===== src/rtl/ramb_fifo_pkg.sv =====
// Shared constants and types for the RAMB16_S2_S4 width-converting FIFO.
// Symbols are 2 bits on the write side; words are 4 bits on the read side.
package ramb_fifo_pkg;

  localparam int DEPTH_SYM  = 8192;
  localparam int DEPTH_WORD = 4096;
  localparam int WR_PTR_W   = 14;
  localparam int RD_PTR_W   = 13;

  typedef logic [1:0]          sym_t;
  typedef logic [3:0]          word_t;
  typedef logic [WR_PTR_W-1:0] wr_ptr_t;
  typedef logic [RD_PTR_W-1:0] rd_ptr_t;

endpackage


===== src/rtl/ramb_s2_s4_fifo_ctrl.sv =====
// 2-bit in / 4-bit out FWFT FIFO controller driving an external RAMB16_S2_S4.
// Optional RAMB_FIFO_FLUSH_EN adds a synchronous FLUSH input.
module ramb_s2_s4_fifo_ctrl
  import ramb_fifo_pkg::*;
#(
  parameter int AFULL_THRESH = 8064
) (
  input  logic        CLK,
  input  logic        RST_N,
`ifdef RAMB_FIFO_FLUSH_EN
  input  logic        FLUSH,
`endif
  input  sym_t        S_DATA,
  input  logic        S_VALID,
  output logic        S_READY,
  output word_t       M_DATA,
  output logic        M_VALID,
  input  logic        M_READY,
  output logic        AFULL,
  output logic [12:0] ADDRA,
  output sym_t        DIA,
  output logic        ENA,
  output logic        WEA,
  output logic        SSRA,
  output logic        SSRB,
  output logic        WEB,
  output word_t       DIB,
  output logic [$clog2(DEPTH_WORD)-1:0] ADDRB,
  output logic        ENB,
  input  word_t       DOB
);

  wr_ptr_t wr_ptr;
  rd_ptr_t rd_ptr;
  wr_ptr_t level;
  logic    m_valid;
  logic    flush;
  logic    wr_fire;
  logic    rd_issue;

`ifdef RAMB_FIFO_FLUSH_EN
  assign flush = FLUSH;
`else
  assign flush = 1'b0;
`endif

  // Level in symbols; a word moved into DOB no longer counts.
  assign level = wr_ptr - {rd_ptr, 1'b0};

  assign S_READY = level < wr_ptr_t'(DEPTH_SYM);
  assign AFULL   = 32'(level) >= 32'(AFULL_THRESH);

  // Reset gating keeps the RAM enables low while RST_N is held.
  assign wr_fire  = S_VALID & S_READY & RST_N & ~flush;
  assign rd_issue = (level >= wr_ptr_t'(2))
                  & (~m_valid | M_READY)
                  & RST_N & ~flush;

  always_ff @(posedge CLK or negedge RST_N) begin
    if (!RST_N) begin
      wr_ptr  <= '0;
      rd_ptr  <= '0;
      m_valid <= 1'b0;
    end else if (flush) begin
      wr_ptr  <= '0;
      rd_ptr  <= '0;
      m_valid <= 1'b0;
    end else begin
      if (wr_fire)
        wr_ptr <= wr_ptr + 1'b1;
      if (rd_issue)
        rd_ptr <= rd_ptr + 1'b1;
      m_valid <= rd_issue | (m_valid & ~M_READY);
    end
  end

  assign ADDRA = wr_ptr[12:0];
  assign DIA   = S_DATA;
  assign ENA   = wr_fire;
  assign WEA   = wr_fire;

  assign ADDRB = rd_ptr[11:0];
  assign ENB   = rd_issue;
  assign DIB   = '0;
  assign WEB   = 1'b0;
  assign SSRA  = 1'b0;
  assign SSRB  = 1'b0;

  // DOB is held by the RAM while ENB is low, so it is the output register.
  assign M_DATA  = DOB;
  assign M_VALID = m_valid;

endmodule


===== config.mk =====
export PLATFORM = ihp-sg13g2
export DESIGN_NAME = ramb_s2_s4_fifo_ctrl
export DESIGN_NICKNAME = d
export VERILOG_FILES = /design/src/rtl/ramb_fifo_pkg.sv /design/src/rtl/ramb_s2_s4_fifo_ctrl.sv
export SDC_FILE = /design/constraint.sdc
export NUM_CORES = 1
export LEC_CHECK = 0
export ABC_AREA = 1
export BUFFER_PORTS_ARGS = -buffer_cell sg13g2_buf_2
export CAP_MARGIN = 10
export CORE_MARGIN = 20
export CORE_UTILIZATION = 59
export CTS_CLUSTER_DIAMETER = 150
export CTS_CLUSTER_SIZE = 8
export DETAILED_ROUTE_END_ITERATION = 12
export PLACE_DENSITY = 0.87
export SETUP_SLACK_MARGIN = 0.02
export SLEW_MARGIN = 10
export SYNTH_ARGS = -nofsm -noshare
export SYNTH_HDL_FRONTEND = slang
export SYNTH_SLANG_ARGS = --single-unit

===== constraint.sdc =====
create_clock -name CLK -period 4.2 [get_ports CLK]
set_clock_uncertainty 0.1 [all_clocks]
set_input_delay 0.42 -clock CLK [delete_from_list [all_inputs] [get_ports CLK]]
set_output_delay 0.42 -clock CLK [all_outputs]
set_load 0.01 [all_outputs]

==> results of run 1 <==
-- cell usage in the layout (no fill, tap or decap) --
master,n
a21o_1,1
a21oi_1,9
a22oi_1,3
buf_1,10
buf_2,34
buf_4,5
dfrbpq_1,28
inv_1,31
inv_2,3
nand2_1,55
nand2_2,16
nand2b_1,3
nand2b_2,1
nand3_1,11
nand4_1,15
nor2_1,27
nor2b_1,4
nor3_1,6
o21ai_1,1
tielo,7
xnor2_1,27
xor2_1,6
-- cell usage after synthesis --
master,n
a21o_1,1
a21oi_1,9
a22oi_1,3
buf_1,42
buf_8,1
dfrbpq_1,28
inv_1,31
inv_2,3
nand2_1,55
nand2_2,16
nand2b_1,3
nand2b_2,1
nand3_1,11
nand4_1,15
nor2_1,27
nor2b_1,4
nor3_1,6
o21ai_1,1
tielo,1
xnor2_1,27
xor2_1,6
-- worst min-delay path by stage --
stage / slack (ps) / endpoint / from / cells after the start
3_3_place_gp: 180 / wr_ptr[13] / wr_ptr[13] / 1
5_1_grt: 210 / wr_ptr[13] / wr_ptr[13] / 1
2_1_floorplan: 170 / wr_ptr[13] / wr_ptr[13] / 1
6_report: 200 / wr_ptr[13] / wr_ptr[13] / 1
4_1_cts: 200 / wr_ptr[13] / wr_ptr[13] / 1
3_5_place_dp: 180 / wr_ptr[13] / wr_ptr[13] / 1
-- state kept, by name, indices dropped and copies added (netlist names) --
register  count
rd_ptr       13
M_VALID       1
wr_ptr       14
-- power by group through the flow --
stage / Clock (mW) / Combinational [mW] / Sequential [mW]
floorplan: 0 / 0.156 / 0.462
global placement: 0 / 0.194 / 0.470
detailed placement: 0 / 0.200 / 0.473
CTS: 0.101 / 0.202 / 0.468
global route: 0.111 / 0.225 / 0.473
finish: 0.0991 / 0.201 / 0.467
-- cell families after synthesis --
logic type / after synthesis / synth area share
buffers and inverters: 77 / 0.141
AO/OA/AOI/OAI: 14 / 0.0370
XOR/XNOR: 33 / 0.130
other: 1 / 0.00197
AND/OR/NAND/NOR: 138 / 0.317
flip-flops: 28 / 0.373
-- stage by stage --
| step | power [mW] | instances | setup slack, ps | utilization |
|---|---|---|---|---|
| CTS | 0.771 | 303 | 1390 | 0.646 |
| floorplan | 0.618 | 297 | 2060 | - |
| finish | 0.767 | 303 | 1380 | 0.646 |
| detailed placement | 0.673 | 298 | 1620 | 0.634 |
| global route | 0.809 | 303 | 1130 | 0.646 |
| global placement | 0.664 | 298 | 1740 | 0.634 |
-- metal layers --
metal   vias to the layer above  global-route usage  part of all wire
Metal1                      916                   -                 -
Metal2                      734               0.175              0.53
Metal3                       45               0.103              0.43
Metal4                        0             0.00171             0.042
Metal5                        -                   0                 0
-- worst reg2reg max path: cells and delay by family (launching register included) --
family | cells | stage delay, ps
buffers and inverters | 1 | 270
XOR/XNOR | 1 | 120
flip-flops | 1 | 240
AND/OR/NAND/NOR | 18 | 1660
-- area by class of cell --
cell class	instances	area, µm²	area share
clock buffers	5	72.6	0.0189
multi-input cells	185	1780	0.463
tie cells	7	50.8	0.0132
flip-flops and latches	28	1370	0.357
inverters	34	191	0.0495
repair buffers	44	381	0.0991
==> results.json, run 1 <==
{
  "ant_nets": 0,
  "core-area_um2": 5950,
  "cp_slowest_cell": "nand3_1",
  "syn_to_final_growth_pct": 4.59,
  "power_density_nw_per_um2": 199,
  "r2r-end": "rd_ptr[12]",
  "switching_share": 0.272,
  "reg2regPathDepth": 20,
  "die_w_um": 119,
  "dr_wl_metal3_um": 2890,
  "viasPerCell": 5.59,
  "wl_metal2_um": 3520,
  "max_cap_violations": 0,
  "p_seq_frac": 0.609,
  "critical_path.startpoint": "rd_ptr[1]",
  "start_kind": "flop",
  "yosysWarnings": 1,
  "leakage_nw": 146,
  "dieHeight_um": 119,
  "setup_viol": 0,
  "clockPowerShare": 0.129,
  "drcViolationCount": 0,
  "critPathCapture": "ENB",
  "ys_seq_area_frac": 0.373,
  "start_util": 0.618,
  "yosysTopAreaCell": "dfrbpq_1",
  "status": "completed",
  "whs_ps": 195,
  "p_sw_mw": 0.209,
  "timing.final.crit_share": 0.673,
  "drt_iter0_drc": 100,
  "crit_family": "simple AND/OR/NAND/NOR gates",
  "critical_path_class": "reg -> out",
  "grt_pass1_vias": 1693,
  "slew_headroom": 0.827,
  "fmax_mhz": 354,
  "placed_area_um2": 3770,
  "r2r_setup_slack_ps": 1690,
  "max_stage_delay_ps": 380,
  "firstDrtPassIters": 4,
  "drv_fanout": 0,
  "stdcell_area_um2": 3850,
  "io_buffer_count": 34,
  "ys_seq_elements": 28,
  "ios": 54,
  "finalWeightedCongestion": 0.491,
  "antenna_found_initial": 0,
  "dr_wl_metal4_um": 280,
  "p_int_mw": 0.559,
  "cts_inserted_buffers": 5,
  "ctsRootBufferMaster": "buf_4",
  "fin_nets": 315,
  "synth.top_cell.area_share": 0.373,
  "path_max_fanout": 8,
  "nWellTaps": 0,
  "nFillCells": 334,
  "hold_buffers": 0,
  "fin_tns_setup_ps": 0,
  "critPathCaptureType": "output port",
  "routed_wl_um": 6680,
  "drive_above_1_share": 0.195,
  "worst_pin_slew_ps": 434,
  "cp_common_cell": "nand2_2",
  "syn_area_um2": 3680,
  "cts_setup_buffers": 0,
  "clock_latency_ps": 190,
  "diodes": 0,
  "cts_tree": "built",
  "hold_violations": 0,
  "path_buf_inv": 2,
  "hpwlAfterDp_um": 5410,
  "hold_class": "reg -> reg",
  "avgRoutedWirePerCell_um": 22.1,
  "num_rows": 20,
  "syn_avg_cell_area_um2": 12.6,
  "yosys-top-cells-area": "dfrbpq_1 37%, nand2_1 11%, xnor2_1 11%",
  "cts_max_level": 2,
  "grt_use_total": 0.0675,
  "dieArea_um2": 14100,
  "cts_max_path_buffers": 2,
  "ir_worst_vdd_v": 0.00312,
  "crit_cells": 19,
  "clk_pin_slew_ps": 50,
  "grt_pass1_wl_um": 10700,
  "overflow": 0,
  "power_frac_comb": 0.262,
  "crit_chain": "xor2_1, nor2b_1, nand2_1, nand3_1, nand3_1, nand3_1, nand3_1, nand2_2, nand2_2, nand2_2, nand3_1, nand2_1, nand2_2, nand2_2, nand2_2, nand2_2, nand3_1, inv_1, buf_2",
  "grt_max_degree": 9,
  "clock_sinks": 28,
  "fin_crit_ps": 2820,
  "vias": 1695,
  "timing.rr.start": "rd_ptr[1]",
  "worstPathRequired_ps": 3680,
  "slew_violations": 0,
  "cts_resized": 0,
  "ys_types": 21,
  "rsz0062_at_grt": "false",
  "worstPathArrival_ps": 2300,
  "synthCells": 291
}
(Power assumes the default switching activity.)
==> run 2, diff against run 1 <==
--- a/config.mk
+++ b/config.mk
@@ -9,11 +9,11 @@
 export BUFFER_PORTS_ARGS = -buffer_cell sg13g2_buf_2
 export CAP_MARGIN = 10
 export CORE_MARGIN = 20
-export CORE_UTILIZATION = 59
+export CORE_UTILIZATION = 55
 export CTS_CLUSTER_DIAMETER = 150
 export CTS_CLUSTER_SIZE = 8
 export DETAILED_ROUTE_END_ITERATION = 12
-export PLACE_DENSITY = 0.87
+export PLACE_DENSITY = 0.82
 export SETUP_SLACK_MARGIN = 0.02
 export SLEW_MARGIN = 10
 export SYNTH_ARGS = -nofsm -noshare
==> constraint.sdc (replaced) <==
create_clock -name CLK -period 2.7 [get_ports CLK]
set_clock_uncertainty 0.1 [all_clocks]
set_input_delay 0.27 -clock CLK [delete_from_list [all_inputs] [get_ports CLK]]
set_output_delay 0.27 -clock CLK [all_outputs]
set_load 0.01 [all_outputs]
==> run 2 against run 1 <==
Effect of this change:
- sequential cell count is the same
- global-route usage shrank 0.53 points
- cell count grew 3.0%
- worst hold slack got worse by 26 ps
- critical path type unchanged
- cell area up 1.9%
- routed wire length down 2.9%
- total power grew 57%
- combinational power grew 58%
- core utilization shrank 1.1 points
- clock power grew 54%
- setup slack got worse by 1100 ps
- first-iteration DRC count decreased by 36%
==> results.json, run 2 (synthesis results as in run 1) <==
{
  "critPathCaptureType": "output port",
  "setup_ws_ps": 263,
  "grt_use_total": 0.0622,
  "overflow": 0,
  "worstPathArrival_ps": 2070,
  "path_buf_inv": 3,
  "core-area_um2": 6170,
  "ir_worst_vdd_v": 0.00425,
  "clock_sinks": 28,
  "io_buffer_count": 34,
  "clk_pin_slew_ps": 40,
  "mostFrequentLayoutCells": "55 x nand2_1, 34 x buf_2, 31 x inv_1",
  "ios": 54,
  "cts_max_path_buffers": 2,
  "hold_class": "in -> reg",
  "max_stage_delay_ps": 250,
  "largest_reg_flops": 14,
  "leakage_nw": 154,
  "drcViolationCount": 0,
  "start_util": 0.596,
  "grt_max_degree": 9,
  "placed_cells": 299,
  "start_kind": "flop",
  "ant_nets": 0,
  "placed_area_um2": 3790,
  "finalWeightedCongestion": 0.492,
  "hold_violations": 0,
  "fmax_mhz": 410,
  "stdcell_area_um2": 3920,
  "cts_tree": "built",
  "dieHeight_um": 122,
  "place_ws_ps": 425,
  "hpwlAfterDp_um": 5240,
  "diodes": 0,
  "path_max_fanout": 7,
  "drive_above_1_share": 0.192,
  "status": "completed",
  "nFillCells": 346,
  "grt_pass1_vias": 1701,
  "ctsRootBufferMaster": "buf_4",
  "top_register": "wr_ptr",
  "nWellTaps": 0,
  "dieArea_um2": 14800,
  "grt_pass1_wl_um": 10200,
  "crit_chain": "xor2_1, nor2b_1, nand2_1, nand3_1, nand3_1, nand3_1, nand3_1, nand2_2, nand2_2, nand2_2, nand3_1, nand2_1, nand3_1, nand2_2, nand2b_2, inv_2, buf_1, buf_2",
  "layout_commonest_cell": "nand2_1",
  "cts_inserted_buffers": 5,
  "routed_wl_um": 6490,
  "vias": 1704,
  "power_density_nw_per_um2": 307,
  "cp_common_cell": "nand3_1",
  "drv_fanout": 0,
  "firstDrtPassIters": 4,
  "timing.final.crit_share": 0.903,
  "avgRoutedWirePerCell_um": 20.8,
  "whs_ps": 170,
  "critical_path_class": "reg -> out",
  "rsz0062_at_grt": "false",
  "antenna_found_initial": 0,
  "num_rows": 20,
  "die_w_um": 122,
  "fin_util": 0.635,
  "drt_iter0_drc": 64,
  "syn_to_final_growth_pct": 6.56,
  "worst_pin_slew_ps": 211,
  "clock_latency_ps": 200,
  "slew_violations": 0,
  "slew_headroom": 0.916,
  "cp_slowest_cell": "dfrbpq_1",
  "crit_family": "simple AND/OR/NAND/NOR gates",
  "setup_viol": 0,
  "fin_nets": 324,
  "fin_tns_setup_ps": 0,
  "worstPathRequired_ps": 2330,
  "cts_max_level": 2,
  "total_power_mw": 1.20,
  "fin_crit_ps": 2440,
  "max_cap_violations": 0,
  "viasPerCell": 5.46,
  "final_cells": 312
}
[run 2: cell types whose count changed in the layout (fill, tap and decap cells not counted), sizes merged]
cell and delta:
buf +9
[run 2: worst reg2reg max path, stage by stage, from the launching register on]
cell and delay, ps:
dfrbpq_1 250, xor2_1 120, nor2b_1 90, nand2_1 100
nand3_1 80, nand3_1 110, nand3_1 80, nand3_1 120
nand3_1 70, nand3_1 130, nand2_1 80, nand2_1 60
nand2_1 40, nand2_1 70, nor2_1 80, nand2_2 120
nand3_1 90, buf_1 90, buf_4 110, buf_1 120
nand2_2 50, nand2_1 40
[run 2: area by class of cell]
| class | instances | area (µm²) | area share |
|---|---|---|---|
| Clock buffer | 5 | 72.6 | 0.0185 |
| Inverter | 34 | 191 | 0.0486 |
| Multi-Input combinational cell | 185 | 1780 | 0.454 |
| Sequential cell | 28 | 1370 | 0.350 |
| Tie cell | 7 | 50.8 | 0.0130 |
| Timing Repair Buffer | 53 | 454 | 0.116 |
[run 2: power breakdown]
| part | internal, mW | total, mW | switching [mW] |
|---|---|---|---|
| logic | 0.146 | 0.318 | 0.172 |
| clock network | 0.0686 | 0.153 | 0.0840 |
| registers | 0.661 | 0.732 | 0.0713 |
[run 2: path summary, 6_finish.rpt]
| path | startpoint | end | slack [ps] | cells after the start |
|---|---|---|---|---|
| max in group asynchronous | RST_N | rd_ptr[4] | 1660 | 4 |
| worst max-delay path | rd_ptr[1] | ENA | 260 | 18 |
| min in group asynchronous | RST_N | wr_ptr[1] | 220 | 1 |
| worst max register to register | rd_ptr[1] | rd_ptr[3] | 380 | 21 |
| worst min register to register | wr_ptr[13] | wr_ptr[13] | 200 | 1 |
| worst min-delay path | M_READY | M_VALID | 170 | 3 |
[run 2: routing by layer]
metal,up-vias,routed length (µm),global-route usage
Metal4,0,120,0
Metal5,-,0,0
Metal3,30,2950,0.101
Metal1,929,-,-
Metal2,745,3420,0.154
[run 2: what timing repair did]
item / CTS / global route
setup buffers: 0 / 8
hold buffers: 0 / 0
endpoints found under the hold margin: 0 / 0
setup endpoints to repair: 0 / 2
gates resized for setup: 0 / 0
==> run 3, diff against run 2 <==
--- a/config.mk
+++ b/config.mk
@@ -8,7 +8,6 @@
 export ABC_AREA = 1
 export BUFFER_PORTS_ARGS = -buffer_cell sg13g2_buf_2
 export CAP_MARGIN = 10
-export CORE_MARGIN = 20
 export CORE_UTILIZATION = 55
 export CTS_CLUSTER_DIAMETER = 150
 export CTS_CLUSTER_SIZE = 8
==> run 3 against run 2 <==
Effect of this change:
- core utilization down 2.7 points
- sequential cell count unchanged
- cell area stayed put
- via count grew 1.3%
- clock power barely moved
- worst hold slack gained 7.0 ps
- cell count unchanged
- sequential power about the same
- combinational power is 3% lower
==> results.json, run 3 (synthesis results as in run 1) <==
{
  "leakage_nw": 178,
  "dieArea_um2": 13600,
  "routed_wl_um": 6580,
  "hpwlAfterDp_um": 5290,
  "ctsRootBufferMaster": "buf_4",
  "diodes": 0,
  "nFillCells": 347,
  "cts_max_level": 2,
  "cts_tree": "built",
  "io_buffer_count": 34,
  "firstDrtPassIters": 4,
  "slew_headroom": 0.912,
  "fin_util": 0.609,
  "drive_above_1_share": 0.192,
  "layout_commonest_cell": "nand2_1",
  "top_register": "wr_ptr",
  "place_ws_ps": 373,
  "syn_to_final_growth_pct": 6.56,
  "nWellTaps": 0,
  "status": "completed",
  "reg2regPathDepth": 20,
  "fin_tns_setup_ps": 0,
  "fin_nets": 324,
  "fmax_mhz": 424,
  "start_util": 0.571,
  "die_w_um": 117,
  "viasPerCell": 5.54,
  "worst_pin_slew_ps": 222,
  "ir_worst_vdd_v": 0.00381,
  "cts_resized": 0,
  "setup_viol": 0,
  "timing.final.crit_share": 0.873,
  "dieHeight_um": 117,
  "clock_latency_ps": 190,
  "drv_fanout": 0,
  "cts_setup_buffers": 0,
  "drcViolationCount": 0,
  "ant_nets": 0,
  "cts_max_path_buffers": 2,
  "hold_buffers": 0,
  "path_max_fanout": 6,
  "cts_inserted_buffers": 5,
  "num_rows": 21,
  "worstPathRequired_ps": 2330,
  "critical_path_class": "reg -> out",
  "vias": 1727,
  "avgRoutedWirePerCell_um": 21.1,
  "rsz0062_at_grt": "false",
  "antenna_found_initial": 0,
  "critPathCaptureType": "output port",
  "grt_pass1_vias": 1759,
  "power_density_nw_per_um2": 303,
  "holdPathStages": 3,
  "clock_sinks": 28,
  "mostFrequentLayoutCells": "55 x nand2_1, 34 x buf_2, 31 x inv_1",
  "grt_use_total": 0.0674,
  "grt_max_degree": 9,
  "slew_violations": 0,
  "hold_violations": 0,
  "fin_crit_ps": 2360,
  "setup_ws_ps": 342,
  "r2r_setup_slack_ps": 460,
  "worstPathArrival_ps": 1990,
  "start_kind": "flop",
  "ios": 54,
  "drt_iter0_drc": 102,
  "core-area_um2": 6440,
  "largest_reg_flops": 14,
  "overflow": 0,
  "finalWeightedCongestion": 0.491,
  "hold_class": "in -> reg",
  "grt_pass1_wl_um": 10600,
  "clk_pin_slew_ps": 50,
  "max_cap_violations": 0
}
==> run 3: cell counts in the layout (fill, tap and decap cells not counted) <==
Identical to the previous run, type by type.
==> run 3: worst paths after layout <==
kind / from / end
worst max-delay path: rd_ptr[1] / ENB
worst min-delay path: M_READY / M_VALID
worst max register to register: rd_ptr[1] / rd_ptr[11]
worst min register to register: wr_ptr[13] / wr_ptr[13]
max in group asynchronous: RST_N / wr_ptr[11]
min in group asynchronous: RST_N / rd_ptr[8]
==> run 3: worst max-delay path, stage by stage, from the launching register on <==
cell and delay, ps:
dfrbpq_1 240, xor2_1 120, nor2b_1 70, nand2_1 90, nand3_1 70, nand3_1 130
nand3_1 80, nand3_1 110, nand3_1 80, nand3_1 120, nand2_1 70, nand2_1 50
nand2_1 40, nand2_1 70, nor2_1 100, nand2_2 80, nand3_1 50, buf_4 110
inv_1 30, buf_2 80
==> run 3: per-layer routing <==
metal,GRT usage,wire length [µm]
Metal2,0.172,3480
Metal5,0,29
Metal4,0,202
Metal3,0.106,2870
==> run 3: final cells by class <==
cell class / count / area (µm²) / area share
Multi-Input combinational cell: 185 / 1780 / 0.454
Tie cell: 7 / 50.8 / 0.0130
Inverter: 34 / 191 / 0.0486
Clock buffer: 5 / 72.6 / 0.0185
Timing Repair Buffer: 53 / 454 / 0.116
Sequential cell: 28 / 1370 / 0.350
==> run 3: report_power, final <==
group          total, mW  switching [mW]  internal, mW
registers          0.729          0.0682         0.661
clock network      0.150          0.0813        0.0685
logic              0.309           0.167         0.142
==> run 3: per-stage QoR <==
stage | cells | instance area [µm²] | power [mW] | hold WS (ps)
after floorplan | 297 | 3720 | 0.961 | 166
after detailed placement | 299 | 3780 | 1.04 | 185
final | 312 | 3920 | 1.19 | 177
after global routing | 312 | 3920 | 1.26 | 175
after global placement | 299 | 3780 | 1.04 | 178
after CTS | 304 | 3850 | 1.19 | 169
